### config.mk
export PLATFORM = asap7
export DESIGN_NAME = if_stage
export DESIGN_NICKNAME = d
export VERILOG_FILES = /design/src/rtl/if_stage.sv
export SDC_FILE = /design/constraint.sdc
export NUM_CORES = 1
export LEC_CHECK = 0
export BUFFER_PORTS_ARGS = -buffer_cell BUFx4_ASAP7_75t_R
export CAP_MARGIN = 20
export CORE_ASPECT_RATIO = 1.5
export CORE_MARGIN = 0.5
export CORE_UTILIZATION = 30
export CORNER = TC
export CTS_CLUSTER_DIAMETER = 15
export DETAILED_ROUTE_END_ITERATION = 6
export SYNTH_ARGS = -nofsm -noshare
export SYNTH_HDL_FRONTEND = slang
export SYNTH_SLANG_ARGS = --single-unit
### constraint.sdc
# times in ps, capacitances in fF
create_clock -name clk -period 320 [get_ports clk]
set_clock_uncertainty 15 [all_clocks]
set_input_delay 0 -clock clk [delete_from_list [all_inputs] [get_ports clk]]
set_output_delay 0 -clock clk [all_outputs]
set_load 5 [all_outputs]
### src/rtl/if_stage.sv
// if_stage: MIPS instruction-fetch stage with single-outstanding imem handshake and IF/ID skid buffer
module if_stage #(
    parameter logic [31:0] RESET_PC = 32'h0000_0000
) (
    input  logic        clk,
    input  logic        rst_n,
    input  logic        stall,
    input  logic        redirect_valid,
    input  logic [31:0] redirect_pc,
    output logic        imem_req,
    output logic [31:0] imem_addr,
    input  logic        imem_gnt,
    input  logic        imem_rvalid,
    input  logic [31:0] imem_rdata,
    output logic        id_valid,
    output logic [31:0] instr,
    output logic [31:0] pc_plus4
);
    typedef enum logic {REQ, WAIT} state_t;
    state_t state, state_n;
    logic [31:0] fetch_pc, fetch_pc_n, req_pc, skid_instr, skid_pc4;
    logic kill, kill_n, skid_valid, granted, resp, deliver;

    assign imem_req  = rst_n && state == REQ && !skid_valid;
    assign imem_addr = fetch_pc;
    assign granted   = imem_req && imem_gnt;
    assign resp      = state == WAIT && imem_rvalid;
    assign deliver   = resp && !kill && !redirect_valid;

    // next state: a redirect marks any request still in flight (or granted now) for discard
    always_comb begin
        state_n    = granted ? WAIT : resp ? REQ : state;
        kill_n     = redirect_valid ? (granted || (state == WAIT && !imem_rvalid)) : resp ? 1'b0 : kill;
        fetch_pc_n = redirect_valid ? (redirect_pc & ~32'd3) : granted ? fetch_pc + 32'd4 : fetch_pc;
    end

    // FSM, kill flag and fetch PC registers
    always_ff @(posedge clk) begin
        if (!rst_n) begin
            state    <= REQ;
            kill     <= 1'b0;
            fetch_pc <= RESET_PC;
        end else begin
            state    <= state_n;
            kill     <= kill_n;
            fetch_pc <= fetch_pc_n;
        end
    end

    // remember the address of the outstanding request to form pc_plus4 on delivery
    always_ff @(posedge clk) begin
        if (granted) req_pc <= fetch_pc;
    end

    // IF/ID register with one-entry skid; no request issues while skid is full, so it never overflows
    always_ff @(posedge clk) begin
        if (!rst_n) begin
            skid_valid <= 1'b0;
            id_valid   <= 1'b0;
            instr      <= 32'h0;
            pc_plus4   <= 32'h0;
        end else if (redirect_valid) begin
            skid_valid <= 1'b0;
            id_valid   <= 1'b0;
            instr      <= 32'h0;
        end else if (stall) begin
            if (deliver) begin
                skid_valid <= 1'b1;
                skid_instr <= imem_rdata;
                skid_pc4   <= req_pc + 32'd4;
            end
        end else begin
            skid_valid <= 1'b0;
            id_valid   <= skid_valid || deliver;
            instr      <= skid_valid ? skid_instr : deliver ? imem_rdata : 32'h0;
            pc_plus4   <= skid_valid ? skid_pc4 : deliver ? req_pc + 32'd4 : pc_plus4;
        end
    end
endmodule

* Yosys cells after proc, flatten, opt, wreduce, memory -nomap -nowiden *
Index checks and enable logic that the tools add are counted.

word-level totals
  bits in registers = 196
  input port bits = 70
  output and inout port bits = 98
  word-level logic and storage cells = 47

operators by class
  $add $sub $neg = 2
  multiplexer cells = 9
  bitwise logic cells = 4
  reductions and logical operators = 21

operators with widths
  operator                 count
  $mux W32                 6
  $add A32 B3 Y32 const B  2
  $reduce_bool A2 Y1       4
  $logic_and A1 B1 Y1      7
  $logic_not A1 Y1         4
  $not A1 Y1               4
  $reduce_and A4 Y1        1
  $mux W1                  3
  $reduce_and A3 Y1        1
  $reduce_or A3 Y1         1
  $logic_or A1 B1 Y1       2
  $reduce_or A2 Y1         1

* Depth between registers and ports, before layout *
Gate-level depths: netlist of run 1.

  depth in word-level cells = 6
  gate-level depth with buffers = 9
  mapped depth without buffers = 5

* Worst setup path after synthesis of run 1 *
OpenSTA, ideal clock, no wires.

  path kind = register -> register
  start = register req_pc[3]
  end = register pc_plus4[23]
  library setup time = 19.7 ps
  data arrival time = 295.2 ps
  required time = 285.3 ps
  slack = -9.9 ps
  cell stages (with the launch flop) = 8
  path buffers = 2
  clock period less this slack = 329.9 ps
  cell sequence = DFFHQNx1 -> OR5x1 -> BUFx6f -> OR4x1 -> BUFx6f -> OR4x1 -> AO21x1 -> AOI221x1

on the way
  cells in the longest elaborated chain, start to end = 3

RTL lines
  item                    RTL line  RTL
  from (decl)             21        logic [31:0] fetch_pc, fetch_pc_n, req_pc, skid_instr, skid_pc4;
  from (signal assigned)  52        if (granted) req_pc <= fetch_pc;
  $add A32 B3 Y32         76        pc_plus4 <= skid_valid ? skid_pc4 : deliver ? req_pc + 32'd4 : pc_plus4;
  $mux W32 (2 in a row)   76
  to (signal assigned)    76
  to (decl)               17        output logic [31:0] pc_plus4

No other way between the ends. The select of a mux whose other input is x is not followed.
A chain may end at the register's enable or synchronous reset.

* Worst setup path after layout of run 1 *
  start = register req_pc[2]
  end = register pc_plus4[23]

Same word-level chain as after synthesis.

==> flow_metrics.env, run 1 <==
export IMPL_drc=0
export IMPL_powerDensity_mw_per_mm2=12200
export IMPL_path_class="flip-flop to flip-flop"
export IMPL_cts_tree="done"
export IMPL_startpoint="req_pc[2]"
export IMPL_num_vias=10800
export IMPL_clk_path_buf_depth=2
export IMPL_switchingPower_uw=585
export IMPL_p_int_uw=1660
export IMPL_hpwl_um=2120
export IMPL_tightest_slew_ps=226
export IMPL_cp_num_buf_inv=1
export IMPL_ys_top_cells_by_area="DFFHQNx1, AO21x1, NOR2x1, OA21x2, BUFx2"
export IMPL_switching_share_pct=26.0
export IMPL_power_uw=2250
export IMPL_numCtsBuffers=17
export IMPL_cpLargestDelayFamily="simple AND/OR/NAND/NOR gates"
export IMPL_async_flop_share_pct=0
export IMPL_path_max_fanout=8
export IMPL_critPathLaunchType="flip-flop"
export IMPL_track_usage_pct=8.07
export IMPL_p_leak_uw=0.176
export IMPL_syn_inst=1034
export IMPL_die_area_sq_um=483
export IMPL_r2r_cells=6
export IMPL_grt_start_max_net_pins=91
export IMPL_finalCriticalPeriod_ps=311
export IMPL_max_slew_margin_rel_pct=29.4
export IMPL_ys_seq_area_share_pct=41.6
export IMPL_coreArea_sq_um=433
export IMPL_ios=168
export IMPL_maxCapViolCount=0
export IMPL_crit_top_cell="OR4x1"
export IMPL_endpoint_kind="flip-flop"
export IMPL_maxSlewViolCount=0
export IMPL_multi_input_area_sq_um=66.0
export IMPL_worstPathArrival_ps=357
export IMPL_antenna_cells=0
export IMPL_cp_endpoint="pc_plus4[23]"
export IMPL_required_ps=366
export IMPL_ys_ff_latch=188
export IMPL_viasPerCell=6.40
export IMPL_path_cells="OR5x1 > OR4x1 > BUFx6f > OR4x1 > AO21x1 > AOI221x1"
export IMPL_clk_pin_slew_worst_paths_ps=15
export IMPL_max_stage_delay_ps=65
export IMPL_rows=94
export IMPL_dp_slack_ps=7.23
export IMPL_setup_ws_ps=9.05
export IMPL_antenna_left=0
export IMPL_grt_pass1_vias=10300
export IMPL_synthTopCellsByCount="DFFHQNx1, AO21x1, INVx1, NOR2x1, OA21x2"
export IMPL_setup_tns_ps=0
export IMPL_fin_util_pct=42.5
export IMPL_hold_viol=0
export IMPL_drt_wl_total_um=3150
export IMPL_yosysWarnings=1
export IMPL_synth_top_area_share_pct=41.6
export IMPL_setup_viol=0
export IMPL_fin_crit_sh_pct=97.2
export IMPL_hold_path_class="input pin to flip-flop"
export IMPL_r2r_start="req_pc[2]"
export IMPL_seq_area_sq_um=54.9
export IMPL_grt_ovfl_total=0
export IMPL_rsz0062_at_grt="no"
export IMPL_slowest_stage="OR5x1"
export IMPL_avgRoutedWirePerCell_um=1.86
export IMPL_max_freq_mhz=3220
export IMPL_num_nets_final=1562
export IMPL_yosysUniqueCellTypes=32
export IMPL_clk_latency_ps=82
export IMPL_regToRegSetupSlack_ps=9
export IMPL_netlist_area_sq_um=132
export IMPL_areaGrowthSynthToFinish_pct=39.7
export IMPL_p_clk_share_pct=35.8
export IMPL_r2r_end="pc_plus4[23]"
export IMPL_p_comb_share_pct=21.9
export IMPL_io_buffer_count=161
export IMPL_synth_top_area_cell="DFFHQNx1"
export IMPL_fill_cells=2019
export IMPL_cts_root_buffer="BUFx8"
export IMPL_synth_most_common_cell="DFFHQNx1"
export IMPL_synthFlopType="DFFHQNx1"
export IMPL_irDropWorstVdd_v=0.00504
export IMPL_gp_congestion=0.533
export IMPL_cts_sinks=188
export IMPL_h_tree_depth=4
export IMPL_avgSynthCellArea_sq_um=0.127
export IMPL_grt_pass1_wl_um=5010
export IMPL_die_y_um=26.7
export IMPL_worstSetupPathDepth=6
export IMPL_pwr_share_seq_pct=42.2
export IMPL_firstDrtPassIters=4
export IMPL_status="finished, final reports clean"
export IMPL_initial_core_util_pct=30.4
export IMPL_layout_drive_gt1_share_pct=47.1
export IMPL_dr_first_iter_drc_count=271
export IMPL_dieWidth_um=18.1
## registers in the layout, summed over array words and instances (netlist names)
| register | count |
|---|---|
| pc_plus4 | 30 |
| skid_valid | 1 |
| skid_pc4 | 30 |
| imem_addr | 30 |
| instr | 32 |
| id_valid | 1 |
| skid_instr | 32 |
| kill | 1 |
| state | 1 |
| req_pc | 30 |
## tightest hold or removal path: stages
cell,delay (ps)
BUFx2,15
BUFx4,24
BUFx2,18
AO22x1,19
BUFx2,17
AO32x1,18
## through the flow
step	instances	area [sq um]	hold slack [ps]
2_1_floorplan	1037	132	-8.37
3_3_place_gp	1374	155	18.5
3_5_place_dp	1374	155	18.5
4_1_cts	1693	184	-3.69
5_1_grt	1693	184	0.416
6_report	1693	184	2.66
## logic make-up after synthesis
family | share of synthesized area (%)
DFF | 41.6
buffers and inverters | 8.27
AOI/OAI and AO/OA | 25.5
and+or+nand+nor | 21.8
xor gates and xnor gates | 2.80
other | 0.0332
## metal layers
metal  vias up  global-route usage (%)  routed length (um)
M5           0                    1.71                  56
M7           -                       0                   0
M6           0                       0                   0
M3         474                    17.7                1640
M1        4451                       -                   -
M4          62                    1.94                 221
M2        5848                    17.7                1230
## placed cells by master (no fill, tap or decap), types with 20 or more instances in the layout
cell      count
BUFx2       285
OA21x2       83
OAI21x1      20
NOR2x1      109
OR3x1        33
AO21x1      125
BUFx3        58
AO32x1       42
DFFHQNx1    187
NAND2x1      60
BUFx4       161
AND3x1       26
OR4x1        36
INVx1       109
## power groups by stage
stage / Combinational (uW) / Clock (uW) / Sequential, uW
finish: 492 / 805 / 949
global route: 516 / 837 / 954
CTS: 491 / 818 / 949
floorplan: 314 / 0 / 976
global placement: 419 / 0 / 968
detailed placement: 421 / 0 / 970
## repair_timing
| action | in CTS | in global routing |
|---|---|---|
| cloned | 0 | 0 |
| pin swaps | 6 | 2 |
| setup endpoints to repair | 2 | 4 |
| setup buffers | 4 | 0 |
| hold buffers | 283 | 0 |
| resized for setup | 0 | 3 |
| hold endpoints to repair | 123 | 0 |
## worst min-delay path by stage
stage                         start             to  slack (ps)  cells past startpoint
CTS                 redirect_pc[21]  imem_addr[21]          -4                      6
floorplan                  imem_gnt          state          -8                      1
detailed placement    imem_rdata[5]  skid_instr[5]          19                      2
global placement      imem_rdata[5]  skid_instr[5]          19                      2
finish              redirect_pc[27]  imem_addr[27]           3                      6
global route          imem_rdata[8]  skid_instr[8]         0.4                      6
## area by class of cell
cell class                      instances  share of cell area, %
Multi-Input combinational cell        655                   35.9
Sequential cell                       188                   29.8
Timing Repair Buffer                  517                   24.2
Clock buffer                           26                   4.02
Tap cell                              188                   2.98
Inverter                              109                   2.59
Clock inverter                          6                  0.475
Tie cell                                4                 0.0951
Note: power is estimated with default switching activity, not from simulation.
==> run 2, diff against run 1 <==
- ABC_AREA: unset -> 1
==> flow_metrics.env, run 2 <==
export IMPL_async_flop_share_pct=0
export IMPL_grt_pass1_wl_um=5490
export IMPL_max_freq_mhz=3210
export IMPL_final_cell_mix="BUFx2, DFFHQNx1, NOR2x1"
export IMPL_setup_tns_ps=0
export IMPL_grt_pass1_vias=11200
export IMPL_cts_sinks=188
export IMPL_cp_num_buf_inv=2
export IMPL_irDropWorstVdd_v=0.00527
export IMPL_layout_cells_non_filler=1881
export IMPL_status="finished, final reports clean"
export IMPL_cts_root_buffer="BUFx8"
export IMPL_viasPerCell=6.17
export IMPL_rsz0062_at_grt="yes"
export IMPL_tightest_slew_ps=169
export IMPL_wirelength_m2_um=1340
export IMPL_path_class="flip-flop to flip-flop"
export IMPL_critPathLaunchType="flip-flop"
export IMPL_maxCapViolCount=0
export IMPL_setup_viol=0
export IMPL_min_from="redirect_pc[4]"
export IMPL_synth_fa_ha_area_share_pct=0
export IMPL_synth_comb_area_leader="compound AO/OA/AOI/OAI gates"
export IMPL_avgSynthCellArea_sq_um=0.124
export IMPL_ios=168
export IMPL_powerDensity_mw_per_mm2=11400
export IMPL_grt_use_m2_pct=16.7
export IMPL_h_tree_depth=4
export IMPL_coreArea_sq_um=498
export IMPL_layout_commonest_cell="BUFx2"
export IMPL_cts_tree="done"
export IMPL_endpoint_kind="flip-flop"
export IMPL_synthTopCellsByCount="DFFHQNx1, NOR2x1, INVx1, AO21x1, NAND2x1"
export IMPL_max_slew_margin_rel_pct=47.2
export IMPL_dr_wl_m4_um=211
export IMPL_antenna_left=0
export IMPL_maxSlewViolCount=0
export IMPL_synthFlopType="DFFHQNx1"
export IMPL_r2r_start="imem_addr[3]"
export IMPL_ys_top_cells_by_area="DFFHQNx1, NOR2x1, OA21x2, AO21x1, NAND2x1"
export IMPL_dieWidth_um=19.3
export IMPL_grt_ovfl_total=0
export IMPL_syn_inst=1213
export IMPL_fin_crit_sh_pct=97.2
export IMPL_clk_pin_slew_worst_paths_ps=16
export IMPL_fin_area_sq_um=202
export IMPL_r2r_end="imem_addr[29]"
export IMPL_antenna_cells=0
export IMPL_io_buffer_count=161
export IMPL_num_nets_final=1736
export IMPL_max_stage_delay_ps=68
export IMPL_synthSimpleGateAreaFrac_pct=25.4
export IMPL_finalCriticalPeriod_ps=311
export IMPL_ys_seq_area_share_pct=36.4
export IMPL_clk_path_buf_depth=2
export IMPL_hold_path_class="input pin to flip-flop"
export IMPL_r2r_cells=9
export IMPL_p_leak_uw=0.185
export IMPL_slowest_stage="DFFHQNx1"
export IMPL_required_ps=379
export IMPL_grt_util_m4_pct=1.78
export IMPL_rows=101
export IMPL_hpwl_um=2400
export IMPL_route_m3_wl_um=1830
export IMPL_ys_ff_latch=188
export IMPL_synth_top_area_share_pct=36.4
export IMPL_postPlaceCellArea_sq_um=170
export IMPL_dp_cells=1530
export IMPL_regToRegSetupSlack_ps=9
export IMPL_num_vias=11600
export IMPL_synthXorXnorAreaFrac_pct=2.14
export IMPL_grt_start_max_net_pins=53
export IMPL_drt_wl_total_um=3470
export IMPL_worstPathArrival_ps=370
export IMPL_track_usage_pct=7.84
export IMPL_use_m3_pct=17.4
export IMPL_drc=0
export IMPL_min_to="imem_addr[4]"
export IMPL_areaGrowthSynthToFinish_pct=34.3
export IMPL_worstSetupPathDepth=9
export IMPL_reg_top3="instr (32), skid_instr (32)"
export IMPL_initial_core_util_pct=30.3
export IMPL_setup_ws_ps=8.86
export IMPL_dp_slack_ps=10.9
export IMPL_path_max_fanout=8
export IMPL_numCtsBuffers=17
export IMPL_cpLargestDelayFamily="simple AND/OR/NAND/NOR gates"
export IMPL_hold_viol=0
export IMPL_netlist_area_sq_um=151
export IMPL_synth_compound_area_share_pct=27.6
export IMPL_firstDrtPassIters=4
export IMPL_gp_congestion=0.540
export IMPL_path_cells="NOR2x2 > NAND2x2 > NOR2x2 > NAND2x2 > BUFx3 > OAI21x1 > NAND3x1 > AOI21x1 > BUFx2"
export IMPL_die_area_sq_um=549
export IMPL_yosysWarnings=1
export IMPL_synth_top_area_cell="DFFHQNx1"
export IMPL_holdPathStages=6
export IMPL_clk_latency_ps=81
export IMPL_avgRoutedWirePerCell_um=1.85
export IMPL_synth_most_common_cell="DFFHQNx1"
export IMPL_dr_first_iter_drc_count=106
export IMPL_top_usage_layer="M3"
export IMPL_layout_drive_gt1_share_pct=42.6
export IMPL_die_y_um=28.4
export IMPL_yosysUniqueCellTypes=37
[run 2: cell types whose count changed in the layout (fill, tap and decap cells not counted), sizes merged, moves of 14 or more]
| cell | delta |
|---|---|
| OR2 | -14 |
| BUF | -15 |
| NAND3 | +23 |
| INV | +37 |
| NOR2 | +67 |
| OR3 | -18 |
| OAI21 | +38 |
| AOI21 | +63 |
| NAND2 | +60 |
| AOI22 | +17 |
| OR4 | -35 |
| OA21 | +16 |
| AO32 | -40 |
[run 2: cell families after synthesis]
| family | count (synthesis) |
|---|---|
| xor+xnor | 20 |
| other cells | 1 |
| buf+inv | 221 |
| compound gates | 382 |
| simple gates | 401 |
| flops | 188 |
[run 2: area by class of cell]
| class | instances | area [sq um] |
|---|---|---|
| Fill cell | 2323 | 296 |
| Multi-Input combinational cell | 804 | 83.3 |
| Sequential cell | 188 | 54.9 |
| Timing Repair Buffer | 507 | 42.6 |
| Clock buffer | 21 | 6.82 |
| Inverter | 144 | 6.44 |
| Tap cell | 202 | 5.89 |
| Clock inverter | 11 | 2.11 |
| Tie cell | 4 | 0.175 |
[run 2: report_power, final]
part	total, uW	internal [uW]	leakage (uW)	switching, uW
Sequential	987	890	0.0423	97.1
Clock	811	484	0.0125	327
Combinational	511	289	0.130	222
Total	2310	1660	0.185	646
[run 2: through the flow]
stage / total power, uW / hold slack (ps) / utilization, %
final: 2310 / 4.19 / 40.6
after detailed placement: 1410 / 18.9 / 34.1
after global placement: 1410 / 18.6 / 34.1
after floorplan: 1330 / -8.00 / -
after global routing: 2370 / 0.922 / 40.6
after CTS: 2320 / 0.641 / 40.5
[run 2: worst max-delay path by stage]
stage | to | from
3_5_place_dp | instr[29] | state
2_1_floorplan | imem_addr[27] | imem_addr[2]
5_1_grt | imem_addr[29] | imem_addr[3]
3_3_place_gp | instr[27] | state
6_report | imem_addr[29] | imem_addr[3]
4_1_cts | imem_addr[27] | skid_valid
[run 2: repair_timing]
item | 4_1_cts | 5_1_grt
gates resized for setup | 0 | 3
setup buffers | 0 | 5
hold endpoints to repair | 105 | 0
setup endpoints to repair | 0 | 33
hold buffers | 313 | 0
[run 2: worst min-delay path: cells and delay by family]
family          cells  cell delay [ps]
buf+inv             4               73
compound gates      2               41
[run 2: routing by layer]
| layer | part of all wire, % | vias up |
|---|---|---|
| M1 | - | 4848 |
| M2 | 39 | 6267 |
| M3 | 53 | 427 |
| M4 | 6.1 | 69 |
| M5 | 2.4 | 0 |
| M6 | 0 | 0 |
| M7 | 0 | - |
==> run 3, diff against run 2 <==
==> constraint.sdc (replaced) <==
# times in ps, capacitances in fF
create_clock -name clk -period 320 [get_ports clk]
set_clock_uncertainty 15 [all_clocks]
set_input_delay 16 -clock clk [delete_from_list [all_inputs] [get_ports clk]]
set_output_delay 16 -clock clk [all_outputs]
set_load 5 [all_outputs]
==> flow_metrics.env, run 3 (synthesis results as in run 2) <==
export IMPL_antenna_cells=0
export IMPL_multi_input_area_sq_um=83.2
export IMPL_gp_congestion=0.540
export IMPL_path_max_fanout=5
export IMPL_postPlaceCellArea_sq_um=170
export IMPL_cts_sinks=188
export IMPL_drt_wl_total_um=3340
export IMPL_io_buffer_count=161
export IMPL_track_usage_pct=7.60
export IMPL_setup_viol=0
export IMPL_coreArea_sq_um=498
export IMPL_rsz0062_at_grt="yes"
export IMPL_final_cell_mix="BUFx2, DFFHQNx1, NOR2x1"
export IMPL_p_int_uw=1600
export IMPL_drc=0
export IMPL_grt_use_m2_pct=16.3
export IMPL_seq_area_sq_um=54.9
export IMPL_min_from="stall"
export IMPL_cpLargestDelayFamily="simple AND/OR/NAND/NOR gates"
export IMPL_die_y_um=28.4
export IMPL_initial_core_util_pct=30.3
export IMPL_required_ps=372
export IMPL_startpoint="imem_addr[3]"
export IMPL_avgRoutedWirePerCell_um=1.85
export IMPL_dp_slack_ps=23.1
export IMPL_dp_cells=1532
export IMPL_fin_crit_sh_pct=96.5
export IMPL_viasPerCell=6.18
export IMPL_use_m3_pct=17.0
export IMPL_grt_ovfl_total=0
export IMPL_finalCriticalPeriod_ps=309
export IMPL_areaGrowthSynthToFinish_pct=30.7
export IMPL_antenna_left=0
export IMPL_status="finished, final reports clean"
export IMPL_ios=168
export IMPL_grt_start_max_net_pins=53
export IMPL_grt_pass1_wl_um=5320
export IMPL_clk_latency_ps=81
export IMPL_die_area_sq_um=549
export IMPL_p_comb_share_pct=22.0
export IMPL_dr_first_iter_drc_count=157
export IMPL_top_usage_layer="M3"
export IMPL_p_leak_uw=0.179
export IMPL_hold_viol=0
export IMPL_pwr_share_seq_pct=43.9
export IMPL_endpoint_kind="flip-flop"
export IMPL_grt_util_m4_pct=1.70
export IMPL_clk_path_buf_depth=2
export IMPL_route_m3_wl_um=1770
export IMPL_fin_area_sq_um=197
export IMPL_layout_cells_non_filler=1811
export IMPL_cts_root_buffer="BUFx8"
export IMPL_slowest_stage="DFFHQNx1"
export IMPL_setup_ws_ps=11.3
export IMPL_maxCapViolCount=0
export IMPL_hold_path_class="input pin to flip-flop"
export IMPL_dr_wl_m4_um=220
export IMPL_switching_share_pct=28.9
export IMPL_dieWidth_um=19.3
export IMPL_path_class="flip-flop to flip-flop"
export IMPL_hpwl_um=2410
export IMPL_grt_pass1_vias=10900
export IMPL_h_tree_depth=4
export IMPL_critPathLaunchType="flip-flop"
export IMPL_fill_cells=2364
export IMPL_reg_top3="instr (32), skid_instr (32)"
export IMPL_rows=101
export IMPL_cts_tree="done"
export IMPL_maxSlewViolCount=0
export IMPL_layout_drive_gt1_share_pct=40.1
export IMPL_max_slew_margin_rel_pct=47.4
export IMPL_whs_ps=4.28
export IMPL_num_vias=11200
export IMPL_layout_commonest_cell="BUFx2"
export IMPL_p_clk_share_pct=34.1
export IMPL_switchingPower_uw=650
export IMPL_num_nets_final=1666
export IMPL_irDropWorstVdd_v=0.00508
export IMPL_max_freq_mhz=3240
export IMPL_tightest_slew_ps=168
export IMPL_powerDensity_mw_per_mm2=11400
export IMPL_wirelength_m2_um=1290
export IMPL_cp_num_buf_inv=1
export IMPL_clk_pin_slew_worst_paths_ps=15
export IMPL_numCtsBuffers=17
export IMPL_worstPathArrival_ps=361
export IMPL_r2r_start="imem_addr[3]"
export IMPL_path_cells="NOR2x2 > NAND2x2 > NOR2x1 > NAND2x1 > NOR2x1 > AOI21x1 > NAND2x1 > AOI21x1 > BUFx2"
export IMPL_max_stage_delay_ps=67
export IMPL_firstDrtPassIters=4
run 3: tightest hold or removal path, cell delays in order:
cell and delay, ps:
BUFx2 15, BUFx2 17, BUFx4 27, AND3x1 20, OA21x2 17
run 3: layout make-up:
type	count	area share, %
clock buffer	19	3.02
clock inverter	13	1.45
inverter	144	3.27
multi-input combinational	803	42.3
sequential	188	27.9
tap	202	2.99
tie	4	0.0889
timing repair buffer	438	19.1
run 3: power groups by stage:
stage,registers (uW),clock network (uW),logic [uW]
floorplan,1000,0,330
finish,987,766,494
global route,993,800,519
detailed placement,1010,0,404
global placement,1010,0,401
CTS,988,779,494
run 3: path summary, 6_finish.rpt:
check	to	slack [ps]	depth (start not counted)
worst max-delay path	imem_addr[24]	11	9
worst min-delay path	skid_valid	4	5
worst max register to register	imem_addr[24]	11	9
worst min register to register	skid_pc4[28]	36	1
run 3: timing repair:
item	4_1_cts	5_1_grt
hold buffers	244	0
hold endpoints to repair	102	0
gates resized for setup	0	2
setup buffers	0	3
setup endpoints to repair	0	3
run 3: per-stage QoR:
step,utilization [%],total power [uW],TNS [ps]
3_5_place_dp,34.1,1410,0
3_3_place_gp,34.1,1410,0
4_1_cts,39.5,2260,0
5_1_grt,39.6,2310,-1.47
6_report,39.6,2250,0
2_1_floorplan,-,1330,0
run 3: metal layers:
metal / vias up / part of all wire, %
M2: 6003 / 39
M7: - / 0
M3: 418 / 53
M5: 0 / 1.8
M1: 4707 / -
M6: 0 / 0
M4: 62 / 6.6
